File: config.mk
export PLATFORM = asap7
export DESIGN_NAME = regfile_wb_arbiter
export DESIGN_NICKNAME = d
export VERILOG_FILES = /design/src/rtl/regfile_wb_arbiter.sv
export SDC_FILE = /design/constraint.sdc
export NUM_CORES = 1
export LEC_CHECK = 0
export ABC_AREA = 1
export BUFFER_PORTS_ARGS = -buffer_cell BUFx2_ASAP7_75t_R
export CORE_MARGIN = 1
export CORE_UTILIZATION = 56
export CORNER = BC
export DETAILED_ROUTE_END_ITERATION = 6
export GPL_TIMING_DRIVEN = 0
export PLACE_DENSITY = 0.86
export SLEW_MARGIN = 10
export SYNTH_ARGS = -nofsm -noshare
export SYNTH_HDL_FRONTEND = slang
export SYNTH_SLANG_ARGS = --single-unit
export TNS_END_PERCENT = 10
File: constraint.sdc
# times in ps, capacitances in fF
create_clock -name clock -period 270 [get_ports clock]
set_input_delay 0 -clock clock [delete_from_list [all_inputs] [get_ports clock]]
set_output_delay 0 -clock clock [all_outputs]
set_load 2 [all_outputs]
File: src/rtl/regfile_wb_arbiter.sv
// Round-robin writeback arbiter for the single register-file write port, plus the busy scoreboard.
// Optional macro WB_BYPASS_EN: a register committing this cycle is seen as not busy by stall/issue_ready.
module regfile_wb_arbiter #(
    parameter int N_REQ = 3,
    parameter int XLEN  = 32,
    parameter int AW    = 5
) (
    input  logic                  clock,
    input  logic                  reset,
    input  logic [N_REQ-1:0]      req_valid,
    input  logic [N_REQ*AW-1:0]   req_addr,
    input  logic [N_REQ*XLEN-1:0] req_data,
    output logic [N_REQ-1:0]      req_ready,
    output logic                  rf_write_enable,
    output logic [AW-1:0]         rf_write_address,
    output logic [XLEN-1:0]       rf_write_data,
    input  logic                  issue_valid,
    input  logic [AW-1:0]         issue_rd,
    output logic                  issue_ready,
    input  logic [AW-1:0]         rs1_addr,
    input  logic [AW-1:0]         rs2_addr,
    output logic                  stall,
    output logic [(1<<AW)-1:0]    busy
);
    localparam int IW   = (N_REQ > 1) ? $clog2(N_REQ) : 1;
    localparam int NREG = 1 << AW;

    logic [IW-1:0]   r_ptr;
    logic            r_we;
    logic [AW-1:0]   r_waddr;
    logic [XLEN-1:0] r_wdata;
    logic [NREG-1:0] r_busy;

    logic [N_REQ-1:0] w_grant;
    logic             w_found;
    logic [IW-1:0]    w_gidx;
    logic [AW-1:0]    w_sel_addr;
    logic [XLEN-1:0]  w_sel_data;
    int               w_idx;
    logic             w_xfer;
    logic [NREG-1:0]  w_commit;
    logic [NREG-1:0]  w_busy_eff;
    logic [NREG-1:0]  w_busy_nxt;
    logic             w_issue_set;

    // Search starts just after the last granted requester and wraps once around.
    always_comb begin
        w_grant    = '0;
        w_found    = 1'b0;
        w_gidx     = '0;
        w_sel_addr = '0;
        w_sel_data = '0;
        w_idx      = 0;
        for (int k = 1; k <= N_REQ; k++) begin
            w_idx = (int'(r_ptr) + k) % N_REQ;
            if (!w_found && req_valid[w_idx]) begin
                w_found        = 1'b1;
                w_gidx         = w_idx[IW-1:0];
                w_sel_addr     = req_addr[w_idx*AW +: AW];
                w_sel_data     = req_data[w_idx*XLEN +: XLEN];
                w_grant[w_idx] = 1'b1;
            end
        end
        if (reset) begin
            w_grant = '0;
        end
    end

    assign w_xfer    = w_found & ~reset;
    assign req_ready = w_grant;

    always_comb begin
        w_commit = '0;
        if (r_we) begin
            w_commit[r_waddr] = 1'b1;
        end
    end

`ifdef WB_BYPASS_EN
    assign w_busy_eff = r_busy & ~w_commit;
`else
    assign w_busy_eff = r_busy;
`endif

    assign issue_ready = (issue_rd == '0) || !w_busy_eff[issue_rd];
    assign stall       = ((rs1_addr != '0) && w_busy_eff[rs1_addr]) ||
                         ((rs2_addr != '0) && w_busy_eff[rs2_addr]);
    assign w_issue_set = issue_valid && issue_ready && (issue_rd != '0);

    // Clear first, then set, so an issue landing on the commit edge keeps the bit.
    always_comb begin
        w_busy_nxt = r_busy & ~w_commit;
        if (w_issue_set) begin
            w_busy_nxt[issue_rd] = 1'b1;
        end
        w_busy_nxt[0] = 1'b0;
    end

    always_ff @(posedge clock or posedge reset) begin
        if (reset) begin
            r_ptr   <= IW'(N_REQ - 1);
            r_we    <= 1'b0;
            r_waddr <= '0;
            r_wdata <= '0;
            r_busy  <= '0;
        end else begin
            r_busy <= w_busy_nxt;
            if (w_xfer) begin
                r_ptr   <= w_gidx;
                r_we    <= (w_sel_addr != '0);
                r_waddr <= w_sel_addr;
                r_wdata <= w_sel_data;
            end else begin
                r_we <= 1'b0;
            end
        end
    end

    assign rf_write_enable  = r_we;
    assign rf_write_address = r_waddr;
    assign rf_write_data    = r_wdata;
    assign busy             = r_busy;

endmodule

### Word-level counts from Yosys, hierarchy flattened

Cells that the tools add are included.

| operators by class | value |
|---|---|
| multiplexer cells | 44 |
| $add $sub $neg | 3 |
| bitwise operators | 7 |
| reductions and logical operators | 21 |
| $lt $le $gt $ge | 12 |
| shift-type cells | 6 |
| divide/modulo/power cells | 3 |
| multiply operators | 3 |

Operators by type and width:

| kind | count |
|---|---|
| $shiftx A96 B32 Y32 | 3 |
| $mux W32 | 5 |
| $ge A32 B1 Y1 const B | 3 |
| $lt A32 B4 Y1 const B | 3 |
| $mod A32 B3 Y32 const B | 3 |
| $mul A32 B4 Y32 const B | 3 |
| $shiftx A15 B32 Y5 | 3 |
| $and A32 B32 Y32 | 1 |
| $not A32 Y32 | 1 |
| $or A32 B32 Y32 | 1 |
| $lt A5 B6 Y1 const B | 4 |
| $reduce_bool A5 Y1 | 4 |
| $mux W1 | 18 |
| $bmux W1 S5 | 3 |
| $mux W5 | 3 |
| $mux W3 | 4 |
| $logic_and A1 B1 Y1 | 11 |
| $demux W1 S5 | 2 |
| $ge A5 B1 Y1 const B | 2 |
| $add A2 B2 Y3 const B | 2 |
| $bmux W1 S2 | 3 |
| $demux W1 S2 | 3 |
| $mux W2 | 3 |
| $or A3 B3 Y3 | 2 |
| other kinds (6) | 9 |

| word-level totals | value |
|---|---|
| output and inout bits | 75 |
| bits in registers | 71 |
| logic and storage cells | 104 |

### Longest topological paths before layout

| logic depth | value |
|---|---|
| depth in word-level cells | 14 |
| depth in mapped cells | 12 |
| depth with buffers taken out | 10 |

### Least setup slack after synthesis

Ideal clock, no wire load.

| timing | value |
|---|---|
| path kind | flip-flop to flip-flop |
| from | register r_ptr[0] |
| to | register r_wdata[23] (netlist: rf_write_data[23]) |
| cell stages (with the launch flop) | 12 |
| path buffers | 3 |
| arrival time | 232.3 ps |
| path slack | 22.7 ps |
| required time | 255.0 ps |
| cell sequence | DFFASRHQNx1 -> BUFx6f -> XOR2x2 -> NOR2x2 -> NOR2x2 -> OAI21x1 -> OA21x2 -> BUFx3 -> BUFx3 -> OAI21x1 -> NOR2x1 -> OAI21x1 |

| on the way | value |
|---|---|
| cells in the longest elaborated chain, start to end | 13 |
| elaborated cells between the ends (all ways) | 29 |

Ends and longest elaborated chain:

| what | RTL line | text |
|---|---|---|
| start: declaration | 28 | `logic [IW-1:0] r_ptr;` |
| start signal: assignment | 101 | `r_ptr <= IW'(N_REQ - 1);` |
| start signal: assignment | 109 | `r_ptr <= w_gidx;` |
| parallel branches: the longest is 13 deep, another holds $mod A32 B3 Y32 | -- |  |
| end signal: assignment | 112 | `r_wdata <= w_sel_data;` |
| end: declaration | 31 | `logic [XLEN-1:0] r_wdata;` |

Parallel ways; which one is timed is not known. The select of a mux whose other input is x is not followed.
A chain may end at the register's enable or synchronous reset.

### Worst setup path after layout

| timing | value |
|---|---|
| from | register r_ptr[0] |
| to | output port req_ready[1] |

| on the way | value |
|---|---|
| cells in the longest elaborated chain, start to end | 13 |
| elaborated cells between the ends (all ways) | 42 |

Ends and longest elaborated chain:

| what | RTL line | text |
|---|---|---|
| parallel branches: the longest is 11 deep, another holds $mod A32 B3 Y32 | -- |  |
| $mux W3 * | 56 | `if (!w_found && req_valid[w_idx]) begin` |
| $mux W3 * | 64 | `if (reset) begin` |
| end: declaration | 13 | `output logic [N_REQ-1:0] req_ready,` |

Every way passes the cells marked *. The select of a mux whose other input is x is not followed.

==> flow_metrics.py <==
metrics = {
    "die": {
        "ios": 207,
        "die_area_sq_um": 248,
        "fp.dieW_um": 15.8,
        "die_h_um": 15.8,
        "coreArea_sq_um": 185,
        "initial_core_util_pct": 57.3,
        "rows": 50,
    },
    "sta": {
        "timing.setup.tns_ps": -14.4,
        "slew_headroom_pct": 77.4,
        "slew_viol_final": 0,
        "grt_setup_unrepaired": "true",
        "fmax_mhz": 3670,
        "worst-slew-pin-transition_ps": 72.3,
        "setup_viol": 15,
        "finalClockSkew_ps": 2.94,
        "period_needed_ps": 272,
        "layout_setup_ws_ps": -2.41,
        "hold_viol": 0,
        "final.period_utilization_pct": 101,
        "hold_ws_ps": 0.182,
    },
    "routing": {
        "highest_layer": "M7",
        "ant_nets": 0,
        "vias": 11749,
        "wl_m4_um": 543,
        "routedWlPerCell_um": 2.38,
        "routed_wl_mm": 3.79,
        "drt_iter0_drc": 215,
        "m3WireLength_mm": 1.92,
        "wl_m2_um": 967,
        "drt_pass1_iterations": 4,
        "route.detailed.drc": 0,
        "vias_per_cell": 7.39,
    },
    "clocking": {
        "htreeDepth": 3,
        "ctsRootBufferMaster": "BUFx4",
        "cts.clk_slew.worst_paths_ps": 19,
        "cts_tree": "built",
        "clock_path_buffers": 2,
        "clock_latency_ps": 49,
        "cts.sinks": 71,
        "cts_made_buffers": 9,
    },
    "worst_setup_path": {
        "cp-startpoint": "r_ptr[0]",
        "crit_required_ps": 270,
        "start_kind": "register",
        "endpoint": "req_ready[1]",
        "reg2reg_depth": 13,
        "crit_fanout": 7,
        "r2r_start": "r_ptr[0]",
        "end_kind": "output port",
        "r2r_slack_ps": -2,
        "cp_data_arrival_time_ps": 272,
        "reg2reg_to": "rf_write_enable",
        "path_class": "reg2out",
    },
    "outcome": {
        "status": "finished, violations left",
        "violations": "setup timing",
    },
    "global_route": {
        "grt_pass1_wl_mm": 5.69,
        "grt_pass1_vias": 11461,
        "overflow": 0,
        "grt.total_usage_pct": 18.3,
        "grt_max_degree": 36,
    },
    "cells_and_area": {
        "fillerInstances": 722,
        "layout.nets": 1618,
        "syn_to_final_growth_pct": 40.1,
        "drive_gt1_share_pct": 40.8,
        "n_antenna_cell": 0,
        "finalInstanceArea_sq_um": 149,
    },
    "placement": {
        "dpl_cell_area_sq_um": 127,
        "dpl.hpwl_mm": 2.25,
        "gp_congestion": 0.636,
        "port_buffers": 200,
    },
    "logic_synthesis": {
        "synth_top_area_share_pct": 25.4,
        "synth_ff_type": "DFFASRHQNx1",
        "synth-seq-area-share_pct": 25.4,
        "synth_most_common_cell": "INVx1",
        "synth_area_per_cell_sq_um": 0.112,
        "yosys_warnings": 1,
        "netlist_area_sq_um": 106,
        "synth_common_cells": "INVx1 (192), AO21x1 (114), NAND2x1 (96)",
        "ys_seq_elements": 71,
        "yosys.area.top_type": "DFFASRHQNx1",
        "synthArstFlopShare_pct": 100,
        "synth_cell_types": 30,
        "synthCells": 943,
        "synth_area_leaders": "DFFASRHQNx1 (25%), OAI21x1 (9.8%), AO21x1 (9.4%), INVx1 (7.9%), NAND2x1 (7.9%)",
    },
    "hold_path": {
        "hold_class": "in2reg",
    },
    "flow_run": {
        "drv_cap": 0,
    },
    "power": {
        "p_per_area_nw_per_um2": 29700,
        "power.leakage_nw": 77.8,
        "peakVddDrop_v": 0.00951,
    },
}
## logic make-up after synthesis
kind of cell | count (synthesis) | synth area share, %
buffers and inverters | 252 | 12.6
AND/OR/NAND/NOR | 253 | 22.5
other | 2 | 0.0825
flip-flops | 71 | 25.4
XOR/XNOR | 1 | 0.151
AO/OA/AOI/OAI | 364 | 39.2
## layout by cell type, fill, tap and decap left out, drive strengths merged
| cell | instances |
|---|---|
| OAI21 | 89 |
| OAI22 | 31 |
| AO21 | 114 |
| AOI211 | 2 |
| AND2 | 13 |
| TIELO | 1 |
| NOR2 | 95 |
| INV | 199 |
| AOI22 | 39 |
| AO22 | 13 |
| AO221 | 1 |
| AND5 | 1 |
| NOR3 | 10 |
| XOR2 | 1 |
| AOI221 | 9 |
| DFFASRHQN | 71 |
| AND3 | 26 |
| BUF | 529 |
| NAND2 | 98 |
| NAND3 | 10 |
| AOI21 | 19 |
| OA21 | 47 |
| TIEHI | 71 |
## metal layers
layer,global-route usage (%),vias up
M1,-,4108
M4,5.96,322
M6,0.103,6
M7,0.626,-
M5,10.8,6
M3,39.5,1383
M2,32.4,5924
## where the power goes
group	total, mW	leakage [nW]	switching, mW	internal (mW)
Combinational	3.34	68.1	1.94	1.39
Sequential	0.798	8.39	0.137	0.661
Clock	0.284	1.26	0.153	0.131
Total	4.42	77.8	2.23	2.19
## flip-flops by register name (all words and copies together) (netlist names)
signal and cells:
busy 31, r_ptr 2, rf_write_address 5, rf_write_data 32
rf_write_enable 1
## worst max-delay path, cell delays in order (launching register included)
cell         delay, ps
DFFASRHQNx1         43
BUFx6f              18
XOR2x2              33
BUFx6f              16
INVx2                8
AOI211x1            23
NOR2x2              21
NAND2x2             17
AO21x1              16
INVx1               10
BUFx3               16
## how the worst min path moves through the flow
stage | end | from | cells past startpoint | slack [ps]
final | rf_write_data[24] | req_data[56] | 7 | 0.2
after detailed placement | rf_write_data[31] | req_data[31] | 3 | 17
after CTS | rf_write_data[20] | req_data[52] | 7 | 0.02
after global routing | rf_write_data[23] | req_data[87] | 6 | 0.7
after floorplan | rf_write_data[31] | req_data[31] | 2 | 3
after global placement | rf_write_data[31] | req_data[31] | 3 | 17
## metrics by stage
stage / power (mW) / util, % / setup slack [ps] / std cells
after CTS: 4.20 / 79.7 / -4.95 / 1582
after detailed placement: 3.71 / 68.7 / 2.07 / 1315
after floorplan: 3.17 / - / 22.7 / 1013
after global placement: 3.68 / 68.4 / 5.08 / 1313
final: 4.42 / 80.2 / -2.41 / 1589
after global routing: 4.51 / 80.2 / -9.21 / 1589
## cell type report
| type | count | area [sq um] | area share, % |
|---|---|---|---|
| tie | 72 | 3.15 | 2.12 |
| timing repair buffer | 466 | 35.0 | 23.6 |
| tap | 100 | 2.92 | 1.96 |
| clock buffer | 12 | 1.40 | 0.942 |
| inverter | 197 | 8.75 | 5.89 |
| buffer | 51 | 4.30 | 2.89 |
| clock inverter | 2 | 0.190 | 0.128 |
| multi-input combinational | 618 | 66.0 | 44.4 |
| sequential | 71 | 26.9 | 18.1 |
## timing repair
action / CTS / global route
hold buffers: 243 / 0
hold endpoints to repair: 101 / 0
gates resized for setup: 4 / 10
pin swaps: 7 / 5
setup buffers: 12 / 9
endpoints found under the setup margin: 4 / 35
Power figures use the tool's default switching activity.
